`src/rtl/spi_prog_master.sv`:
```
// Mode-0 SPI master: words pushed into a small FIFO are sent one per slave-select
// frame, with a configurable SCLK divide, inter-frame gap and bit order.
module spi_prog_master #(
  parameter int unsigned DATA_WIDTH = 32,
  parameter int unsigned FIFO_DEPTH = 4,
  parameter int unsigned SCLK_DIV   = 1,
  parameter int unsigned SS_GAP     = 2,
  parameter bit          MSB_FIRST  = 1'b1,
  localparam int unsigned LVL_W     = $clog2(FIFO_DEPTH + 1)
) (
  input  logic                  clk_i,
  input  logic                  rst_ni,
  input  logic                  en_i,
  input  logic [DATA_WIDTH-1:0] word_i,
  input  logic                  word_valid_i,
  output logic                  word_ready_o,
  output logic                  spi_ss_o,
  output logic                  spi_sclk_o,
  output logic                  spi_mosi_o,
  output logic                  busy_o,
  output logic [LVL_W-1:0]      fifo_level_o,
  output logic [15:0]           word_count_o,
  output logic [1:0]            dbg_state_o
);

  // Handshake: word_i is taken on every clk_i edge where word_valid_i && word_ready_o;
  // the source may hold valid while ready is low and the word is taken once ready rises.

  localparam int unsigned PTR_W = $clog2(FIFO_DEPTH);
  localparam int unsigned BIT_W = $clog2(DATA_WIDTH);
  localparam int unsigned DIV_W = (SCLK_DIV > 1) ? $clog2(SCLK_DIV) : 1;
  localparam int unsigned GAP_W = (SS_GAP > 1) ? $clog2(SS_GAP) : 1;
  localparam logic [LVL_W-1:0] FULL_LVL = LVL_W'(FIFO_DEPTH);
  localparam logic [BIT_W-1:0] BIT_LAST = BIT_W'(DATA_WIDTH - 1);
  localparam logic [DIV_W-1:0] DIV_LAST = DIV_W'(SCLK_DIV - 1);
  localparam logic [GAP_W-1:0] GAP_LAST = GAP_W'(SS_GAP - 1);

  typedef enum logic [1:0] {
    IDLE  = 2'd0,
    SHIFT = 2'd1,
    GAP   = 2'd2
  } state_e;

  logic [DATA_WIDTH-1:0] mem_q [FIFO_DEPTH];
  logic [PTR_W-1:0]      wr_ptr_q, wr_ptr_d;
  logic [PTR_W-1:0]      rd_ptr_q, rd_ptr_d;
  logic [LVL_W-1:0]      level_q, level_d;
  logic                  ready_q, ready_d;
  logic                  busy_q, busy_d;
  state_e                state_q, state_d;
  logic                  ss_q, ss_d;
  logic                  sclk_q, sclk_d;
  logic                  mosi_q, mosi_d;
  logic [DATA_WIDTH-1:0] shreg_q, shreg_d;
  logic [DATA_WIDTH-1:0] shifted, head;
  logic [BIT_W-1:0]      bit_cnt_q, bit_cnt_d;
  logic [DIV_W-1:0]      div_cnt_q, div_cnt_d;
  logic [GAP_W-1:0]      gap_cnt_q, gap_cnt_d;
  logic [15:0]           word_count_q, word_count_d;
  logic                  push, pop, can_start;

  always_comb begin
    head      = mem_q[rd_ptr_q];
    shifted   = MSB_FIRST ? {shreg_q[DATA_WIDTH-2:0], 1'b0}
                          : {1'b0, shreg_q[DATA_WIDTH-1:1]};
    push      = word_valid_i && ready_q;
    can_start = en_i && (level_q != '0);
    pop          = 1'b0;
    state_d      = state_q;
    ss_d         = ss_q;
    sclk_d       = sclk_q;
    mosi_d       = mosi_q;
    shreg_d      = shreg_q;
    bit_cnt_d    = bit_cnt_q;
    div_cnt_d    = div_cnt_q;
    gap_cnt_d    = gap_cnt_q;
    word_count_d = word_count_q;

    case (state_q)
      IDLE: begin
        ss_d   = 1'b1;
        sclk_d = 1'b0;
        mosi_d = 1'b0;
        pop    = can_start;
      end
      SHIFT: begin
        div_cnt_d = div_cnt_q + 1'b1;
        if (div_cnt_q == DIV_LAST) begin
          div_cnt_d = '0;
          if (!sclk_q) begin
            sclk_d = 1'b1;
          end else if (bit_cnt_q == BIT_LAST) begin
            state_d      = GAP;
            ss_d         = 1'b1;
            sclk_d       = 1'b0;
            mosi_d       = 1'b0;
            gap_cnt_d    = '0;
            word_count_d = word_count_q + 16'd1;
          end else begin
            // Data only moves on the falling SCLK edge so the slave sees it stable at the rise.
            sclk_d    = 1'b0;
            bit_cnt_d = bit_cnt_q + 1'b1;
            shreg_d   = shifted;
            mosi_d    = MSB_FIRST ? shifted[DATA_WIDTH-1] : shifted[0];
          end
        end
      end
      GAP: begin
        gap_cnt_d = gap_cnt_q + 1'b1;
        if (gap_cnt_q == GAP_LAST) begin
          if (can_start) pop = 1'b1;
          else           state_d = IDLE;
        end
      end
      default: state_d = IDLE;
    endcase

    if (pop) begin
      state_d   = SHIFT;
      ss_d      = 1'b0;
      sclk_d    = 1'b0;
      shreg_d   = head;
      mosi_d    = MSB_FIRST ? head[DATA_WIDTH-1] : head[0];
      bit_cnt_d = '0;
      div_cnt_d = '0;
    end

    wr_ptr_d = push ? wr_ptr_q + 1'b1 : wr_ptr_q;
    rd_ptr_d = pop ? rd_ptr_q + 1'b1 : rd_ptr_q;
    level_d  = level_q;
    if (push && !pop)      level_d = level_q + 1'b1;
    else if (!push && pop) level_d = level_q - 1'b1;
    ready_d = (level_d != FULL_LVL);
    busy_d  = (state_d != IDLE) || (level_d != '0);
  end

  always_ff @(posedge clk_i) begin
    if (push) mem_q[wr_ptr_q] <= word_i;
  end

  always_ff @(posedge clk_i or negedge rst_ni) begin
    if (!rst_ni) begin
      state_q      <= IDLE;
      wr_ptr_q     <= '0;
      rd_ptr_q     <= '0;
      level_q      <= '0;
      ready_q      <= 1'b1;
      busy_q       <= 1'b0;
      ss_q         <= 1'b1;
      sclk_q       <= 1'b0;
      mosi_q       <= 1'b0;
      shreg_q      <= '0;
      bit_cnt_q    <= '0;
      div_cnt_q    <= '0;
      gap_cnt_q    <= '0;
      word_count_q <= '0;
    end else begin
      state_q      <= state_d;
      wr_ptr_q     <= wr_ptr_d;
      rd_ptr_q     <= rd_ptr_d;
      level_q      <= level_d;
      ready_q      <= ready_d;
      busy_q       <= busy_d;
      ss_q         <= ss_d;
      sclk_q       <= sclk_d;
      mosi_q       <= mosi_d;
      shreg_q      <= shreg_d;
      bit_cnt_q    <= bit_cnt_d;
      div_cnt_q    <= div_cnt_d;
      gap_cnt_q    <= gap_cnt_d;
      word_count_q <= word_count_d;
    end
  end

  assign word_ready_o = ready_q;
  assign busy_o       = busy_q;
  assign fifo_level_o = level_q;
  assign word_count_o = word_count_q;
  assign spi_ss_o     = ss_q;
  assign spi_sclk_o   = sclk_q;
  assign spi_mosi_o   = mosi_q;
  assign dbg_state_o  = state_q;

endmodule

```
`config.mk`:
```
export PLATFORM = asap7
export DESIGN_NAME = spi_prog_master
export DESIGN_NICKNAME = d
export VERILOG_FILES = /design/src/rtl/spi_prog_master.sv
export SDC_FILE = /design/constraint.sdc
export NUM_CORES = 1
export LEC_CHECK = 0
export BUFFER_PORTS_ARGS = -buffer_cell BUFx2_ASAP7_75t_R
export CAP_MARGIN = 0
export CORE_MARGIN = 1
export CORE_UTILIZATION = 47
export CORNER = TC
export CTS_BUF_LIST = BUFx16f_ASAP7_75t_R
export DETAILED_ROUTE_END_ITERATION = 8
export PLACE_DENSITY = 0.66
export RECOVER_POWER = 50
export SKIP_CTS_REPAIR_TIMING = 1
export SYNTH_ARGS = -nofsm -noshare
export SYNTH_HDL_FRONTEND = slang
export SYNTH_SLANG_ARGS = --single-unit
```
`constraint.sdc`:
```
# times in ps, capacitances in fF
create_clock -name clk_i -period 575 [get_ports clk_i]
set_clock_uncertainty 20 [all_clocks]
set_input_delay 86.25 -clock clk_i [delete_from_list [all_inputs] [get_ports clk_i]]
set_output_delay 86.25 -clock clk_i [all_outputs]
set_load 1 [all_outputs]
```
==> results of run 1 <==
layout make-up:
type / instances / area, um2 / area share
Sequential cell: 195 / 62.7 / 0.424
Multi-Input combinational cell: 616 / 60.2 / 0.406
Clock buffer: 17 / 5.45 / 0.0368
Timing Repair Buffer: 71 / 5.34 / 0.0360
Clock inverter: 15 / 4.84 / 0.0327
Tap cell: 122 / 3.56 / 0.0240
Inverter: 70 / 3.08 / 0.0208
Tie cell: 67 / 2.93 / 0.0198
Yosys cell counts, drive strengths merged:
cell and instances:
NOR2 136, AO32 30, AND4 1, XNOR2 21
OA21 7, TIEHI 1, NAND3 2, OA22 1
NOR3 1, OR3 14, AOI211 2, OAI21 32
OR5 3, XOR2 1, OR4 8, AOI21 30
BUF 69, AO221 1, INV 70, DFFASRHQN 67
OR2 35, NAND2 65, DFFHQN 128, AO22 1
AO21 168, AND3 11, OA211 36, AND2 10
metrics by stage:
stage               total power [mW]  utilization  std cells
floorplan                       1.67            -       1017
global placement                1.76        0.503       1141
detailed placement              1.76        0.503       1141
CTS                             2.19        0.541       1173
global route                    2.27        0.541       1173
finish                          2.19        0.541       1173
routing by layer:
layer  global-route usage  vias to the layer above
M7                      0                        -
M6                      0                        0
M5                 0.0250                        0
M4                 0.0234                       55
M3                  0.160                      291
M2                  0.194                     4592
M1                      -                     3293
kinds of logic (layout without fill, tap and decap cells):
kind of cell | Yosys count | count (layout) | share of synthesized area
buffers and inverters | 139 | 173 | 0.0625
AOI/OAI and AO/OA | 308 | 308 | 0.237
DFF | 195 | 195 | 0.478
and+or+nand+nor | 286 | 286 | 0.194
other | 1 | 67 | 0.000334
xor gates and xnor gates | 22 | 22 | 0.0271
flip-flops by register name, summed over array words and instances, names as in the netlist, 2 cells and up:
name	cells
mem_q	128
shreg_q	31
word_count_o	16
bit_cnt_q	5
fifo_level_o	3
dbg_state_o	2
rd_ptr_q	2
wr_ptr_q	2
how the worst max path moves through the flow:
| stage | start | end | depth (start not counted) |
|---|---|---|---|
| after global routing | word_ready_o | mem_q[3][16] | 6 |
| after floorplan | bit_cnt_q[0] | word_count_o[15] | 5 |
| after detailed placement | en_i | shreg_q[7] | 6 |
| after global placement | en_i | shreg_q[9] | 6 |
| final | word_ready_o | mem_q[3][18] | 6 |
| after CTS | fifo_level_o[1] | shreg_q[0] | 5 |
placed cells by master (no fill, tap or decap), types with 2 or more instances in the layout:
cell type	count
AO21x1_ASAP7_75t_R	168
NOR2x1_ASAP7_75t_R	136
DFFHQNx1_ASAP7_75t_R	128
INVx1_ASAP7_75t_R	69
DFFASRHQNx1_ASAP7_75t_R	67
TIEHIx1_ASAP7_75t_R	67
NAND2x1_ASAP7_75t_R	65
BUFx2_ASAP7_75t_R	64
OA211x2_ASAP7_75t_R	36
OR2x2_ASAP7_75t_R	35
OAI21x1_ASAP7_75t_R	32
AOI21x1_ASAP7_75t_R	30
AO32x1_ASAP7_75t_R	30
XNOR2x2_ASAP7_75t_R	19
BUFx16f_ASAP7_75t_R	17
OR3x1_ASAP7_75t_R	14
AND3x1_ASAP7_75t_R	11
AND2x2_ASAP7_75t_R	10
OA21x2_ASAP7_75t_R	7
OR4x1_ASAP7_75t_R	6
BUFx3_ASAP7_75t_R	6
CKINVDCx6p67_ASAP7_75t_R	3
CKINVDCx8_ASAP7_75t_R	3
CKINVDCx9p33_ASAP7_75t_R	3
OR4x2_ASAP7_75t_R	2
NAND3x1_ASAP7_75t_R	2
INVx2_ASAP7_75t_R	2
OR5x1_ASAP7_75t_R	2
XNOR2x1_ASAP7_75t_R	2
AOI211x1_ASAP7_75t_R	2
CKINVDCx10_ASAP7_75t_R	2
where the power goes:
part	internal [mW]	leakage [nW]	total [mW]	switching [mW]
sequential	0.721	41.0	0.872	0.151
combinational	0.449	57.3	0.883	0.434
clock	0.229	11.8	0.435	0.206
total	1.40	110	2.19	0.791
critical path: cells and delay by family (launching register included):
family / cells / cell delay [ps]
compound gates: 1 / 30
simple gates: 3 / 93
buf+inv: 2 / 151
flops: 1 / 55
==> results summary, run 1 <==
The deepest clock path buffer count is 2. The total CTS buffers is 17. The worst pin sits at a relative slew slack of -0.00900. The antenna cell count is 0. Traced cell by cell, the critical path runs through INVx1 > AND2x2 > AND3x1 > BUFx2 > NOR2x1 > AO21x1. The cell depth of the worst min-delay path is 2. The final worst slack is 191 ps.

The min-delay analysis places its worst path in the category input pin to register. The synthesized flop and latch total came out at around 200. Across all register-to-register paths, the minimum setup slack is 191 ps.

The half-perimeter wire length after detailed placement is 1.34 mm. The signed area change from the synthesized netlist to the final layout came out at 12.9%. The final critical delay including setup and external delays is between 300 and 400 ps.

The detailed-routed wire length on M3 came out at roughly 1.1 mm. During placement, the flow inserted port buffers numbering 61. Setup violations remaining at the end of the flow were counted as 0.

The total wire length is ~2.3 mm. The clock latency reported for the late side of the worst-skew pair is between 60 and 70 ps. The number of maximum-capacitance violations is 0. TritonCTS built the clock tree.

The residual DRC count is 0. After floorplanning, the core was divided into 61 placement rows. The total leakage power came out at roughly 110 nW. CTS placed an instance of BUFx16f_ASAP7_75t_R at the clock tree root. The die footprint came out at 350 um2. The number of fill cells is 1403. Setup repair after global routing left no endpoint under its margin. The sequential-to-total area share from yosys stat came out at 0.478. In this run the top signal layer used is M5. DFFHQNx1_ASAP7_75t_R takes more of the synthesized area than any other cell.

The fraction of final layout cells with drive strength greater than 1 came out at 0.206. The maximum fanout along the worst path is 65. The cell at the slowest stage of the critical path is BUFx2_ASAP7_75t_R. Hold is met by 27.8 ps. The standard cell core area is ~270 um2. The proportion of netlist area held by the largest area contributor is 0.285. The arrival time reported for the critical path endpoint is 418 ps. The via count of the first global-routing pass came out at 7618. Across the VDD grid, the largest voltage drop is 6490 uV.

The final antenna-violating net count is 0. For the pin with the worst max-slew slack, the measured transition is 323 ps. The post-synthesis instance total is 951. In this design, the stage delay of the slowest critical-path cell is roughly 130 ps. The number of nets in the layout is between 1000 and 1500. The clock net sink count is 195.

The detail-routed via count per cell is 7.02. The final weighted congestion in routability-driven placement came out at between 0.5 and 0.6. The clock transition at the registers of the reported paths is 17 ps. The setup total negative slack came out at 0 ps. During I/O placement, the number of pins put on the boundary was 62. After routing the design area is approximately 150 um2. The first-pass iteration count of the detailed router came out at 3. The detail-routed net length per standard cell is 1.97 um. The overall global routing resource usage is 0.0817.

The first-pass GRT wire length is 3.66 mm. The overall via count from detail_route came out at 8231. For this run, the number of Yosys warnings is 1. The routed wire length on M4 came out at 163 um.

By area the synthesized netlist is led by DFFHQNx1_ASAP7_75t_R (28%), DFFASRHQNx1_ASAP7_75t_R (19%), AO21x1_ASAP7_75t_R (11%). After detailed placement, the total cell area comes to 138 um2. The checks that failed: max-slew violations. The die boundary height came out at 18.7 um. The final hold violation count is 0. The die extent in x is approximately 19 um. The path with the worst hold slack has its endpoint at mem_q[3][8]. STA classifies the critical path endpoint as a register. The worst slack after detailed placement came out at approximately 190 ps. The post-synthesis average cell area came out at 0.138 um2. The worst setup path is of the register to register kind.

The terminus of the critical flop-to-flop path is mem_q[3][18]. The final number of max-transition violations came to 33. The final critical-path share of the clock period came out at 0.669. The number of distinct library cells after synthesis is 34. After global routing the overflow that remains totals 0. The critical path data required time is 608 ps. After the first detailed-routing iteration, the DRC count stood at 216. In this run the critical register-to-register path is launched from word_ready_o. The achievable frequency came out at 2.60 GHz. The detailed router put a total of 978 um of wire on M2. The worst reg-to-reg path cell count came out at 6. STA classifies the critical path startpoint as a register.

Summing every instance area after synthesis gives 131 um2. The run finished, with violations left. The largest net degree at the start of global routing came out at 99. The startpoint identified for the worst hold timing path is word_i[8]. The initial utilization of the core area, before any placement, comes to 0.479.

Dividing total power by cell area gives a power density of 14800 nW/um2. In this run the number of H-tree levels came out at 4.
No activity file was read; power rests on OpenSTA's default activity.
==> inputs of run 2 (changes only) <==
--- a/config.mk
+++ b/config.mk
@@ -5,6 +5,7 @@
 export SDC_FILE = /design/constraint.sdc
 export NUM_CORES = 1
 export LEC_CHECK = 0
+export ABC_AREA = 1
 export BUFFER_PORTS_ARGS = -buffer_cell BUFx2_ASAP7_75t_R
 export CAP_MARGIN = 0
 export CORE_MARGIN = 1
@@ -12,7 +13,7 @@
 export CORNER = TC
 export CTS_BUF_LIST = BUFx16f_ASAP7_75t_R
 export DETAILED_ROUTE_END_ITERATION = 8
-export PLACE_DENSITY = 0.66
+export PLACE_DENSITY = 0.69
 export RECOVER_POWER = 50
 export SKIP_CTS_REPAIR_TIMING = 1
 export SYNTH_ARGS = -nofsm -noshare
==> constraint.sdc (replaced) <==
# times in ps, capacitances in fF
create_clock -name clk_i -period 320 [get_ports clk_i]
set_clock_uncertainty 20 [all_clocks]
set_input_delay 48 -clock clk_i [delete_from_list [all_inputs] [get_ports clk_i]]
set_output_delay 48 -clock clk_i [all_outputs]
set_load 1 [all_outputs]
==> run 2 against run 1 <==
Against the previous run:
- the run now ends clean
- register-to-register slack got worse by 180 ps
- die area fell by 2.3%
- hold slack worse by 18 ps
- global-route usage shrank 0.18 points
- first-iteration DRC count is 14% lower
- combinational power is 62% higher
- sequential power up 72%
- setup slack got worse by 180 ps
==> results summary, run 2 <==
The overall via count from detail_route is roughly 8000. After detailed routing, the M4 layer carries 161 um of wire. The final number of max-transition violations came out at 0.

mem_q holds more flip-flops than any other register. The arrival time reported for the critical path endpoint came out at 333 ps. The total leakage power is between 100 and 150 nW. The clock tree synthesis step divided the H-tree into 4 levels. In the synthesized netlist the async set-or-reset flop fraction comes to 0.344.

For the worst-skew pair, the clock arrives at the later sink with an insertion delay of 62 ps. The share of the Yosys chip area taken by registers is 0.491. Of the total synthesized cell area, the portion taken by AND, OR, NAND and NOR gates is 0.191. The worst reg-to-reg path cell count came out at 7.

The number of distinct library cells after synthesis came out at 31. The worst-case headroom to the max-slew limit is 0.376. The I/O pin total is 62. The number of maximum-capacitance violations is 0. The proportion of netlist area held by the largest area contributor came out at 0.292. After synthesis, the largest family of logic cells by area is compound AO/OA/AOI/OAI gates.

The compound-cell area share of the yosys netlist is 0.243. The power per cell area is about 25000 nW/um2. The die covers 342 um2.

The number of synthesis warnings is 1. The post-synthesis share of cell area spent on xor and xnor gates came out at 0.0188. The average instance in the mapped netlist occupies 0.141 um2.

The clock tree from TritonCTS is done. The final antenna-violating net count came out at 0. The die boundary height came out at 18.5 um. The total wire length is approximately 2.2 mm. The floorplan row count came out at 60. The synthesized flop and latch total came out at 195. The total overflow left after global routing is 0.

Buffers inserted during clock tree synthesis total 17. For this block, wires on M2 add up to 943 um. The count of endpoints failing setup in the final report is 0. In this run the worst hold path is classified as input pin to asynchronous set/reset pin. The antenna cell count came out at 0. The fraction of final layout cells with drive strength greater than 1 came out at 0.189. The detail-routed net length per standard cell came out at 1.89 um. The flow ran to the end, and the final reports show no timing, DRC or antenna violations. The final worst slack is 5.67 ps. Before CTS, the worst setup slack after placement is about 5.7 ps.

The violation count after the first detailed-routing iteration came out at 186. The clock transition at the registers of the reported paths is approximately 17 ps. The post-route non-filler standard cell count came out at 1185. Among all cell types in the netlist, the one instantiated most often is AO21x1_ASAP7_75t_R. The largest area contributor in the netlist is DFFHQNx1_ASAP7_75t_R. The residual DRC count came out at 0. The standard cell core area is 266 um2. The achievable frequency came out at about 3.2 GHz. Entering global routing, the biggest net connects 65 pins. The worst setup path is captured at a register. The detail-routed via count per cell came out at 6.85. The starting density of the core came out at 0.481. The count of buffers added on input and output ports is 61. Once placement completed, the tool counted placed cells totaling ~1100. The primary flip-flop cell chosen by synthesis mapping is DFFHQNx1_ASAP7_75t_R. The die extent in x came out at 18.5 um. The signed area change from the synthesized netlist to the final layout came out at 14.3%. Of all nets on the critical path, the largest fanout is 9. Leaving out fill and tap cells, the most frequent cell in the layout is AO21x1_ASAP7_75t_R.

The library cells used most frequently in the layout, excluding fill and tap cells, are AO21x1_ASAP7_75t_R (269), NOR2x1_ASAP7_75t_R (151), DFFHQNx1_ASAP7_75t_R (128). The detailed-routed wire length on M3 is around 1.1 mm. The half-perimeter wire length after detailed placement came out at 1.40 mm. The final critical-path share of the clock period is 0.982. Setup repair after global routing left no endpoint under its margin. The kind of critical path is register to register. The clock net sink count came out at 195. The routed design could run at a clock period as short as 314 ps. Routability-driven placement finished with a final weighted congestion of 0.561. The total design power is between 3 and 4 mW. The post-synthesis instance total came out at 904.

The first-pass GRT wire length came out at ~3.6 mm. The clock passes through at most 2 buffers. The final core utilization is 0.549.

IR analysis of the VDD net gives a maximum drop of 7270 uV. The final hold violation count is 0. The commonest cells after synthesis are AO21x1_ASAP7_75t_R (269), NOR2x1_ASAP7_75t_R (151), DFFHQNx1_ASAP7_75t_R (128), DFFASRHQNx1_ASAP7_75t_R (67), AND3x1_ASAP7_75t_R (66). Of the total synthesized cell area, the portion taken by full adders, half adders and majority gates is 0. For the pin with the worst max-slew slack, the measured transition is 200 ps. The tree is rooted in a BUFx16f_ASAP7_75t_R. The critical path data required time came out at 338 ps. The synthesized netlist occupies a cell area of roughly 130 um2. The via count of the first global-routing pass was roughly 7600.

The flip-flop count of the largest register, all copies and words added is 128. The overall global routing resource usage is 0.0799. The first-pass iteration count of the detailed router came out at 4. The number of nets in the layout came out at 1088.

Sorting the synthesized cells by area gives the leading types as DFFHQNx1_ASAP7_75t_R (29%), DFFASRHQNx1_ASAP7_75t_R (20%), AO21x1_ASAP7_75t_R (18%). The kind of start point of the critical path is a register.
[run 2: changes by cell type after synthesis, moves of 19 or more]
cell                  change
AOI21x1_ASAP7_75t_R      -21
OA211x2_ASAP7_75t_R      -36
AO21x1_ASAP7_75t_R      +101
XNOR2x2_ASAP7_75t_R      -19
AND3x1_ASAP7_75t_R       +55
OAI21x1_ASAP7_75t_R      -25
AO32x1_ASAP7_75t_R       -30
OR2x2_ASAP7_75t_R        -34
AOI211x1_ASAP7_75t_R     +26
BUFx2_ASAP7_75t_R        -21
INVx1_ASAP7_75t_R        -28
NAND2x1_ASAP7_75t_R      -49
[run 2: metal layers]
layer  track usage  part of all wire  up-vias
M7               0                 0        -
M6               0                 0        0
M5          0.0201             0.020        0
M4          0.0180             0.072       45
M3           0.159              0.49      353
M2           0.193              0.42     4454
M1               -                 -     3266
[run 2: per-stage QoR]
step / instance area, um2 / hold WS (ps) / TNS (ps)
final: 146 / 9.32 / 0
after global routing: 146 / 7.03 / 0
after CTS: 143 / -27.2 / -1.16
after detailed placement: 136 / 37.4 / 0
after global placement: 136 / 37.2 / 0
after floorplan: 131 / 1.33 / 0
[run 2: cell families after synthesis]
kind of cell              count (synthesis)
buffers and inverters                   111
xor gates and xnor gates                 15
other                                     1
and+or+nand+nor                         264
DFF                                     195
AOI/OAI and AO/OA                       318
[run 2: worst paths after layout]
kind | endpoint | startpoint | slack (ps)
worst max-delay path | word_ready_o | dbg_state_o[1] | 6
worst min-delay path | word_count_o[12] | rst_ni | 9
worst max register to register | word_ready_o | dbg_state_o[1] | 6
worst min register to register | shreg_q[19] | shreg_q[19] | 37
max in group asynchronous | shreg_q[19] | rst_ni | 188
min in group clk_i | mem_q[3][4] | word_i[4] | 9
[run 2: worst max-delay path, cell delays in order (launching register included)]
cell                     delay, ps
DFFASRHQNx1_ASAP7_75t_R         81
OAI21x1_ASAP7_75t_R             36
NOR2x2_ASAP7_75t_R              32
NAND2x1_ASAP7_75t_R             36
NAND2x1_ASAP7_75t_R             16
XOR2x2_ASAP7_75t_R              41
NOR2x2_ASAP7_75t_R              17
NAND2x1_ASAP7_75t_R             13
[run 2: cell type report]
class / count / area (um2)
clock inverters: 15 / 1.20
fillers: 1384 / 120
tie cells: 67 / 2.93
well taps: 120 / 3.50
clock buffers: 17 / 5.45
inverters: 48 / 2.22
flip-flops and latches: 195 / 62.7
multi-input cells: 597 / 57.7
repair buffers: 126 / 10.3
[run 2: report_power, final]
| part | internal (mW) | total, mW | switching [mW] |
|---|---|---|---|
| Combinational | 0.713 | 1.43 | 0.714 |
| Clock | 0.383 | 0.681 | 0.298 |
| Sequential | 1.27 | 1.50 | 0.221 |
==> inputs of run 3 (changes only) <==
--- a/config.mk
+++ b/config.mk
@@ -13,6 +13,7 @@
 export CORNER = TC
 export CTS_BUF_LIST = BUFx16f_ASAP7_75t_R
 export DETAILED_ROUTE_END_ITERATION = 8
+export GPL_TIMING_DRIVEN = 0
 export PLACE_DENSITY = 0.69
 export RECOVER_POWER = 50
 export SKIP_CTS_REPAIR_TIMING = 1
==> run 3 against run 2 <==
Against the previous run:
- the run now ends with negative hold slack unresolved
- final area grew 1.9%
- wire length rose by 10%
- global-route usage grew 0.85 points
- register-to-register slack gained 4 ps
- setup slack better by 3.6 ps
- utilization increased by 1.0 points
- power grew 2.5%
- combinational power up 3%
- hold slack got worse by 9.6 ps
- maximum frequency rose by 1.2%
==> results summary, run 3 (same netlist as run 2, synthesis figures left out) <==
The overall via count from detail_route came out at between 8000 and 9000. The switching share of total power is 0.342. The cell-internal power came out at 2.43 mW. After clock tree synthesis, the clock-pin slew on the worst setup and hold paths is 13 ps. The power per cell area is 24800 nW/um2.

The path class of the tightest hold or removal check is input pin to asynchronous set/reset pin. The maximum fanout along the worst path came out at 10. After detailed routing, the average wire length per cell comes to 2.02 um. The largest net degree at the start of global routing came out at 68.

The antenna cell count came out at 0. The final critical delay including setup and external delays is 311 ps. The number of placed cells counting well taps is 1151.

The finished cells cover roughly 150 um2. TritonCTS built the clock tree. The die footprint is 342 um2.

The switching power came out at 1.26 mW. The final hold violation count is 2. The share of total power dissipated in the clock network is 0.195. Of the total power, registers draw 0.404.

The global-route congestion overflow total came out at 0. The net count of the finished layout is 1126. The arrival time reported for the critical path endpoint came out at 335 ps. The detail-routed via count per cell came out at 6.92. The die extent in x came out at around 18 um.

In this run the tightest slew margin relative to its limit is 0.621. In this run, CTS created clock tree buffers numbering 17. By startpoint and endpoint, the worst setup path is classified as register to register.

The M4 layer usage reported by global route is 0.0170. The final critical-path share of the clock period is 0.971. In this run the count of I/O pins placed on the die edge is 62.

The relative contribution of combinational cells to total power is 0.401. For this design the static power due to leakage is roughly 110 nW. The floorplan row count came out at 60. Final hold analysis gives a worst-case slack of -0.314 ps. The M2 capacity usage during global routing came out at 0.220.

The total design power came out at 3.69 mW. The total cell area at the placement stage is 139 um2. The number of fill cells came out at 1390.

The number of maximum-capacitance violations is 0. The worst IR drop on VDD came out at 10300 uV. The final core utilization is 0.560. The starting density of the core came out at 0.481. For this run, global-route usage on M3 was measured as 0.175. The first-pass iteration count of the detailed router is 4. The root buffer cell is BUFx16f_ASAP7_75t_R. The worst path meets setup with 9.24 ps of slack. The H-tree generated during clock tree synthesis spans 4 levels.

The count of input and output buffers came out at 61. The top cell types in the final layout, fill and taps aside, are AO21x1_ASAP7_75t_R (269), NOR2x1_ASAP7_75t_R (150), BUFx2_ASAP7_75t_R (141). The violation count after the first detailed-routing iteration came out at ~160.

Leaving out fill and tap cells, the most frequent cell in the layout is AO21x1_ASAP7_75t_R. Walking the worst path, the cells encountered are INVx4 > OR3x2 > NOR2x2 > BUFx6f > AND3x1 > NAND2x1 > XOR2x2. The worst setup path is launched from a register. The worst setup path is captured at a register. The fraction of final layout cells with drive strength greater than 1 came out at 0.218. Setup repair after global routing left no endpoint under its margin. The count of endpoints failing setup in the final report is 0. The half-perimeter wire length after detailed placement came out at approximately 1.7 mm. In the routed design, unresolved DRC markers number 0.

At the placement stage, the worst setup path has a slack of 4.30 ps. The count of nets left with antenna violations once routing finished came out at 0. The checks that failed: negative hold slack.

Summing all multi-input logic gate instances after layout gives 58.0 um2. The final weighted congestion in routability-driven placement came out at 0.558. The standard cell core area came out at approximately 270 um2. The transition time of the tightest slew-check pin is 121 ps. The overall global routing resource usage came out at 0.0884. The peak per-stage delay on the critical path is between 70 and 80 ps.

The register with the most flip-flops in the layout has roughly 130 of them. The most heavily used metal layer in global routing is M2. For this design, the slowest cell found on the critical path is DFFASRHQNx1_ASAP7_75t_R. The register with the most flip-flops is mem_q.

The storage element area came out at 62.7 um2. The register-to-register path setup slack came out at 9 ps. Summed over all layers, the routed wires come to 2.47 mm. For the final routed database, the setup TNS stands at 0 ps. The deepest clock path buffer count came out at 2. The clock latency reported for the late side of the worst-skew pair came out at between 60 and 70 ps.

The signed area change from the synthesized netlist to the final layout is 16.5%. Static timing analysis puts the maximum clock frequency at 3.22 GHz. STA puts the critical path data required time at 345 ps.

The run finished, with violations left. For this design, the sink count on the clock tree is just under 200. The final number of max-transition violations was 0.

The first-pass GRT wire length came out at 3.88 mm. The die boundary height came out at 18.5 um. The via count of the first global-routing pass came out at 7730.

The post-route non-filler standard cell count came out at around 1200.
run 3: cell types whose count changed in the layout (fill, tap and decap cells not counted), sizes merged:
| cell | previous run | this run |
|---|---|---|
| INV | 63 | 61 |
| BUF | 143 | 183 |
run 3: critical path, delay by kind of cell, from the launching register on:
| family | cells | cell delay, ps |
|---|---|---|
| buf+inv | 2 | 44 |
| simple gates | 4 | 117 |
| xor+xnor | 1 | 33 |
| flops | 1 | 78 |
run 3: final cells by class:
cell class,instances,area share
flip-flops and latches,195,0.421
multi-input cells,597,0.389
repair buffers,101,0.0499
clock buffers,19,0.0409
plain buffers,63,0.0335
well taps,120,0.0235
tie cells,67,0.0197
inverters,48,0.0148
clock inverters,13,0.00686
run 3: path summary, 6_finish.rpt:
path,startpoint,to,cells past startpoint
max,dbg_state_o[1],word_count_o[5],7
min,rst_ni,shreg_q[13],2
max reg2reg,dbg_state_o[1],word_count_o[5],7
min reg2reg,shreg_q[19],shreg_q[19],1
max in group asynchronous,rst_ni,word_ready_o,4
min in group clk_i,word_i[3],mem_q[1][3],3
run 3: power by group through the flow:
stage	Clock (mW)	Sequential (mW)	Combinational [mW]
2_1_floorplan	0	1.49	1.27
3_3_place_gp	0	1.51	1.45
3_5_place_dp	0	1.51	1.46
4_1_cts	0.725	1.50	1.46
5_1_grt	0.746	1.51	1.56
6_report	0.720	1.49	1.48
run 3: routing by layer:
| metal | up-vias | wire, um |
|---|---|---|
| M7 | - | 0 |
| M6 | 0 | 0 |
| M5 | 0 | 45 |
| M4 | 51 | 209 |
| M3 | 406 | 1180 |
| M2 | 4668 | 1030 |
| M1 | 3341 | - |
